===== config.mk =====
export PLATFORM = asap7
export DESIGN_NAME = led_colour_controller
export DESIGN_NICKNAME = d
export VERILOG_FILES = /design/src/rtl/led_colour_controller.sv
export SDC_FILE = /design/constraint.sdc
export NUM_CORES = 1
export LEC_CHECK = 0
export BUFFER_PORTS_ARGS = -buffer_cell BUFx2_ASAP7_75t_R
export CORE_MARGIN = 1
export CORE_UTILIZATION = 32
export CORNER = TC
export DETAILED_ROUTE_END_ITERATION = 10
export GPL_TIMING_DRIVEN = 1
export SLEW_MARGIN = 10
export SYNTH_ARGS = -nofsm -noshare
export SYNTH_HDL_FRONTEND = slang
export SYNTH_SLANG_ARGS = --single-unit

===== constraint.sdc =====
# times in ps, capacitances in fF
create_clock -name clk -period 350 [get_ports clk]
set_input_delay 17.5 -clock clk [delete_from_list [all_inputs] [get_ports clk]]
set_output_delay 17.5 -clock clk [all_outputs]
set_load 0.5 [all_outputs]

===== src/rtl/led_colour_controller.sv =====
// Accumulates rotary pulses into R/G/B channels and hands GRB snapshots to the serialiser.
// Build option WRAP_AROUND_EN: channels wrap modulo 256 instead of saturating.
module led_colour_controller #(
    parameter int unsigned    STEP       = 8,
    parameter logic [7:0]     INIT_VALUE = 8'h00
) (
    input  logic        clk,
    input  logic        res_n,
    input  logic        rotation_up,
    input  logic        rotation_dn,
    input  logic        channel_next,
    input  logic        colour_ready,
    output logic        colour_valid,
    output logic [23:0] colour_out,
    output logic [1:0]  channel_sel
);

    localparam logic [7:0] STEP_B = STEP[7:0];

    typedef enum logic {IDLE, REQ} state_t;

    state_t      state_q, state_d;
    logic [7:0]  r_q, r_d, g_q, g_d, b_q, b_d;
    logic [1:0]  sel_q, sel_d;
    logic        dirty_q, dirty_d;
    logic        valid_q, valid_d;
    logic [23:0] out_q, out_d;

    logic [7:0]  cur_val, new_val;
    logic [8:0]  sum9, diff9;
    logic        changed;

    always_comb begin
        case (sel_q)
            2'd1:    cur_val = g_q;
            2'd2:    cur_val = b_q;
            default: cur_val = r_q;
        endcase
        sum9    = {1'b0, cur_val} + {1'b0, STEP_B};
        diff9   = {1'b0, cur_val} - {1'b0, STEP_B};
        new_val = cur_val;
        if (rotation_up && !rotation_dn) begin
`ifdef WRAP_AROUND_EN
            new_val = sum9[7:0];
`else
            new_val = sum9[8] ? 8'hFF : sum9[7:0];
`endif
        end else if (rotation_dn && !rotation_up) begin
`ifdef WRAP_AROUND_EN
            new_val = diff9[7:0];
`else
            new_val = diff9[8] ? 8'h00 : diff9[7:0];
`endif
        end
        changed = (new_val != cur_val);
    end

    always_comb begin
        r_d   = r_q;
        g_d   = g_q;
        b_d   = b_q;
        sel_d = sel_q;
        case (sel_q)
            2'd1:    g_d = new_val;
            2'd2:    b_d = new_val;
            default: r_d = new_val;
        endcase
        if (channel_next) begin
            sel_d = (sel_q == 2'd2) ? 2'd0 : sel_q + 2'd1;
        end
    end

    // Snapshot always takes the pre-update values; a concurrent change keeps dirty set.
    always_comb begin
        state_d = state_q;
        valid_d = valid_q;
        out_d   = out_q;
        dirty_d = dirty_q | changed;
        case (state_q)
            IDLE: begin
                if (dirty_q) begin
                    out_d   = {g_q, r_q, b_q};
                    valid_d = 1'b1;
                    dirty_d = changed;
                    state_d = REQ;
                end
            end
            REQ: begin
                if (valid_q && colour_ready) begin
                    valid_d = 1'b0;
                    state_d = IDLE;
                end
            end
            default: state_d = IDLE;
        endcase
    end

    always_ff @(posedge clk) begin
        if (!res_n) begin
            state_q <= IDLE;
            r_q     <= INIT_VALUE;
            g_q     <= INIT_VALUE;
            b_q     <= INIT_VALUE;
            sel_q   <= 2'd0;
            dirty_q <= 1'b1;
            valid_q <= 1'b0;
            out_q   <= 24'h0;
        end else begin
            state_q <= state_d;
            r_q     <= r_d;
            g_q     <= g_d;
            b_q     <= b_d;
            sel_q   <= sel_d;
            dirty_q <= dirty_d;
            valid_q <= valid_d;
            out_q   <= out_d;
        end
    end

    assign colour_valid = valid_q;
    assign colour_out   = out_q;
    assign channel_sel  = sel_q;

endmodule


==> results of run 1 <==
-- through the flow --
stage | std cells | hold slack, ps | worst slack, ps
2_1_floorplan | 343 | 32.99 | 30.39
3_3_place_gp | 446 | 52.11 | 17.95
3_5_place_dp | 446 | 52.39 | 14.14
4_1_cts | 457 | 8.161 | 12.46
5_1_grt | 457 | 7.989 | 3.946
6_report | 457 | 7.549 | 8.666
-- metal layers --
layer | vias to the layer above | global-route usage, %
M1 | 1268 | -
M2 | 1766 | 15.18
M3 | 149 | 11.38
M4 | 22 | 1.965
M5 | 0 | 1.108
M6 | 0 | 0
M7 | - | 0
-- registers in the layout, summed over array words and instances, names as in the netlist --
| name | count |
|---|---|
| state_q | 1 |
| dirty_q | 1 |
| colour_valid | 1 |
| colour_out | 24 |
| r_q | 8 |
| b_q | 8 |
| channel_sel | 2 |
| g_q | 8 |
-- cell usage after synthesis (all sizes together) (2+ instances only) --
master	count
AO31	2
OR3	4
AO211	4
DFFHQN	53
AO221	4
OA211	43
AOI221	3
INV	56
AND3	14
AO32	2
OA21	26
AOI21	3
AO21	40
AOI211	4
AND2	12
OR2	5
AO22	2
NAND2	21
OR4	5
NOR2	7
OR5	2
BUF	21
-- layout make-up --
class                           count  area share, %
Clock buffer                        7          1.555
Clock inverter                      1         0.2439
Inverter                           56          5.152
Multi-Input combinational cell    213          48.45
Sequential cell                    53          32.32
Tap cell                           84          5.122
Timing Repair Buffer               43          7.165
-- path summary, 6_finish.rpt --
path,startpoint,slack (ps),to
worst max-delay path,channel_sel[0],9,r_q[3]
worst min-delay path,channel_next,8,channel_sel[0]
worst max register to register,channel_sel[0],9,r_q[3]
worst min register to register,colour_valid,76,colour_valid
-- cell families (layout without fill, tap and decap cells) --
kind of cell / count (synthesis) / in the layout / synth area share (%)
compound gates: 140 / 140 / 38.59
buf+inv: 77 / 107 / 9.621
simple gates: 72 / 72 / 15.25
flops: 53 / 53 / 36.17
xor+xnor: 1 / 1 / 0.3753
-- worst max-delay path: stages, from the launching register on --
cell	delay [ps]
DFFHQNx1	62
BUFx10	34
NAND2x1	12
OA211x2	43
OR4x1	57
OR5x1	51
OA211x2	40
OA211x2	33
-- where the power goes --
part | internal, uW | switching (uW) | total, uW | leakage [uW]
sequential | 215 | 12.5 | 228 | 0.0119
combinational | 90.0 | 90.6 | 181 | 0.0277
clock | 38.6 | 60.3 | 98.9 | 0.00102
-- what timing repair did --
action                                 CTS  global route
setup buffers                            0             0
hold buffers                             3             0
endpoints found under the hold margin    4             0
==> qor.yml, run 1 <==
yosys:
  ys_top_cells_by_area: "DFFHQNx1 (36%), OA211x2 (12%), AO21x1 (8.2%)"
  async_flop_share_pct: 0
  synth_top_area_cell: "DFFHQNx1"
  netlist.area_leader.share_pct: 36.17
  ys_dominant_reg_cell: "DFFHQNx1"
  synth_seq_cells: 53
  yosys_warnings: 1
  syn_avg_cell_area_um2: 0.1246
  synth_area_um2: 42.73
  yosysUniqueCellTypes: 35
  ys_seq_area_share_pct: 36.17
  synth_fp_nets: 349
  postSynthCellCount: 343
clocking:
  clock_path_buffers: 2
  cts_buffers: 5
  ctsResizeCount: 0
  htreeDepth: 2
  clk-insertion-delay-late_ps: 60
  cts_tree: "done"
  clock_sinks: 53
  root_buffer: "BUFx4"
  clk_pin_slew_worst_paths_ps: 30
timing:
  setup_tns_ps: 0
  slew_headroom_pct: 48.48
  fin_worst_skew_ps: 4.181
  setup_violations: 0
  period_minus_slack_ps: 341.3
  hold_viol_final: 0
  tightestPinTransition_ps: 164.9
  rsz0062_at_grt: "no"
  timing.fmax_mhz: 2930
  fin_crit_sh_pct: 97.52
  drv_slew: 0
final_layout:
  register_area_um2: 15.45
  multi_input_area_um2: 23.17
  fillCellCount: 664
  area_delta_synth_final_pct: 11.91
  most-common-layout-cells: "INVx1 (55), DFFHQNx1 (53), OA211x2 (43)"
  fin_area_um2: 47.82
  layout-drive-gt1-share_pct: 39.95
  layout.nets: 378
  final_util_pct: 36.66
  layout_commonest_cell: "INVx1"
  diodes: 0
power:
  p_total_uw: 507.2
  power.density_nw_per_um2: 10610
  ir_drop_mv: 2.921
  leakage_uw: 0.04059
hold_path:
  hp-class: "input pin to flop"
  hold_depth: 4
setup_path:
  worst_ep_required_time_ps: 410
  worstSetupStartpointType: "flop"
  crit_fanout: 30
  critPathKind: "flop to flop"
  worstPathArrival_ps: 401
  ff2ff_path_depth: 7
  worst_setup_path_end_kind: "flop"
drt:
  wl_per_cell_um: 2.022
  m3RoutedLength_um: 432
  via_per_inst: 7.013
  ant_nets: 0
  route.m4.wl_um: 77
  drcViolationCount: 0
  drtPass1Iterations: 4
  wl_m2_um: 401
  route.vias.total: 3205
  dr.first_iter.drc_count: 61
  drt-total-wl_um: 924
  top_layer_used: "M5"
flow_run:
  drv_cap: 0
floorplanning:
  fp.dieH_um: 13.56
  die_w_um: 13.56
  initial_core_util_pct: 32.76
  rows: 42
  die_area_um2: 183.8
  core_region_area_um2: 130.4
  ios: 33
grt:
  grt_use_total_pct: 6.085
  grt_pass1_vias: 2806
  grt_pass1_wl_mm: 1.419
  grt_max_degree: 42
  grt-ovfl-total: 0
placed_design:
  placed_area_um2: 46.74
  dpl.hpwl_um: 695
  place.gp.congestion: 0.5854
  io_buffers: 32
status:
  status: "finished clean"
Power figures use the tool's default switching activity.
==> run 2, diff against run 1 <==
clock period = 330 ps   (was 350 ps; I/O delays follow)
==> run 2 against run 1 <==
Compared with the run above: the flow now finishes with violations (setup timing); count of clock-buffer cells in the layout unchanged; setup slack worse by 10 ps; sequential power rose by 6%; sequential cell count stayed put; global-route usage up 0.17 points; non-clock buffer count rose by 9; hold slack worse by 5.3 ps; total power rose by 6.4%; critical endpoint unchanged; largest power group unchanged; highest routed layer unchanged.
==> qor.yml, run 2 (synthesis results as in run 1) <==
clocking:
  clock_path_buffers: 2  # unchanged
  clock_sinks: 53  # unchanged
  cts_tree: "done"  # unchanged
  root_buffer: "BUFx4"  # unchanged
  clk_pin_slew_worst_paths_ps: 29  # was 30 ps
  clk-insertion-delay-late_ps: 59  # was 60 ps
  cts_buffers: 5  # unchanged
  htreeDepth: 2  # unchanged
setup_path:
  crit_fanout: 27  # was 30
  worstPathArrival_ps: 391  # was 401 ps
  r2r_slack_ps: -2  # was 9 ps
  worst_setup_path_end_kind: "flop"  # unchanged
  worst_ep_required_time_ps: 389  # was 410 ps
  worstSetupStartpointType: "flop"  # unchanged
  critPathKind: "flop to flop"  # unchanged
drt:
  m3RoutedLength_um: 433  # was 432 um
  wl_m2_um: 384  # was 401 um
  via_per_inst: 6.996  # was 7.013
  drtPass1Iterations: 4  # unchanged
  route.m4.wl_um: 92  # was 77 um
  drt-total-wl_um: 929  # was 924 um
  wl_per_cell_um: 1.994  # was 2.022 um
  dr.first_iter.drc_count: 51  # was 61
  ant_nets: 0  # unchanged
  route.vias.total: 3260  # was 3205
  drcViolationCount: 0  # unchanged
placed_design:
  placed_area_um2: 47.39  # was 46.74 um^2
  dpl.hpwl_um: 693.7  # was 695 um
  place.gp.congestion: 0.5977  # was 0.5854
  io_buffers: 32  # unchanged
timing:
  fin_crit_sh_pct: 100.5  # was 97.52%
  setup_violations: 1  # was 0
  tightestPinTransition_ps: 164.1  # was 164.9 ps
  period_minus_slack_ps: 331.6  # was 341.3 ps
  drv_slew: 0  # unchanged
  setup_tns_ps: -1.597  # was 0 ps
  worst_slack_ps: -1.597  # was 8.666 ps
  slew_headroom_pct: 48.73  # was 48.48%
  hold_viol_final: 0  # unchanged
  timing.fmax_mhz: 3016  # was 2930 MHz
  fin_worst_skew_ps: 3.357  # was 4.181 ps
  rsz0062_at_grt: "yes"  # was no
final_layout:
  most-common-layout-cells: "INVx1 (54), DFFHQNx1 (53), OA211x2 (43)"  # was INVx1 (55), DFFHQNx1 (53), OA211x2 (43)
  area_delta_synth_final_pct: 13.58  # was 11.91%
  layout_commonest_cell: "INVx1"  # unchanged
  largest_register_ffs: 24  # unchanged
  layout-drive-gt1-share_pct: 41.62  # was 39.95%
  layout.nets: 387  # was 378
  multi_input_area_um2: 23.17  # unchanged
  register_area_um2: 15.45  # unchanged
  fillCellCount: 623  # was 664
  fin_area_um2: 48.54  # was 47.82 um^2
  diodes: 0  # unchanged
status:
  status: "finished with violations"  # was finished clean
  violations: "setup timing"
floorplanning:
  ios: 33  # unchanged
  core_region_area_um2: 130.4  # unchanged
  fp.dieH_um: 13.56  # unchanged
  initial_core_util_pct: 32.76  # unchanged
  rows: 42  # unchanged
  die_area_um2: 183.8  # unchanged
  die_w_um: 13.56  # unchanged
hold_path:
  hp-class: "input pin to flop"  # unchanged
power:
  p_total_uw: 539.7  # was 507.2 uW
  leakage_uw: 0.04170  # was 0.04059 uW
  ir_drop_mv: 2.216  # was 2.921 mV
  power.density_nw_per_um2: 11120  # was 10610 nW/um^2
grt:
  grt_pass1_vias: 2992  # was 2806
  grt-ovfl-total: 0  # unchanged
  grt_pass1_wl_mm: 1.460  # was 1.419 mm
  grt_max_degree: 46  # was 42
  grt_use_total_pct: 6.259  # was 6.085%
flow_run:
  drv_cap: 0  # unchanged
## run 2: changes by cell type in the layout (fill, tap and decap cells not counted)
cell / previous run / this run
BUFx3: 6 / 15
INVx1: 55 / 54
INVx2: 1 / 2
BUFx4f: 2 / 1
INVx3: 0 / 1
BUFx2: 35 / 36
INVx6: 1 / 0
## run 2: stage by stage
step	worst slack (ps)	hold slack [ps]	instances	utilization, %
2_1_floorplan	10.39	31.99	343	-
3_3_place_gp	5.935	50.09	454	36.33
3_5_place_dp	1.899	51.49	454	36.33
4_1_cts	-0.2826	1.140	465	37.09
5_1_grt	-8.113	0.8728	466	37.21
6_report	-1.597	2.265	466	37.21
## run 2: worst max-delay path: stages, from the launching register on
cell and delay [ps]:
DFFHQNx1 65, BUFx10 35, NAND2x1 11, OA211x2 40, OR4x1 49, OR5x1 49, OA211x2 41, OA211x2 34
## run 2: final timing paths
kind	start	endpoint	cells past startpoint
max	channel_sel[0]	r_q[3]	7
min	colour_ready	colour_valid	4
max reg2reg	channel_sel[0]	r_q[3]	7
min reg2reg	g_q[1]	colour_out[17]	2
## run 2: area by class of cell
class | count | share of cell area (%)
clock buffer | 7 | 1.442
clock inverter | 1 | 0.1502
inverter | 56 | 5.107
multi-input combinational | 213 | 47.73
sequential | 53 | 31.84
tap | 84 | 5.047
timing repair buffer | 52 | 8.681
## run 2: where the power goes
group / switching (uW) / leakage, uW / total (uW) / internal, uW
sequential: 12.6 / 0.0119 / 241 / 228
clock: 61.5 / 0.000878 / 99.0 / 37.5
combinational: 97.9 / 0.0289 / 200 / 102
## run 2: what timing repair did
action	in CTS	in global routing
pin swaps	0	1
gates cloned	0	0
gates resized for setup	0	2
hold buffers	3	0
endpoints found under the hold margin	4	0
setup endpoints to repair	2	15
setup buffers	0	1
## run 2: layer usage
metal | vias up | GRT usage, % | part of all wire [%]
M5 | 0 | 1.408 | 1.9
M3 | 171 | 11.87 | 47
M7 | - | 0 | 0
M1 | 1286 | - | -
M2 | 1781 | 15.07 | 41
M4 | 22 | 2.186 | 9.9
M6 | 0 | 0 | 0
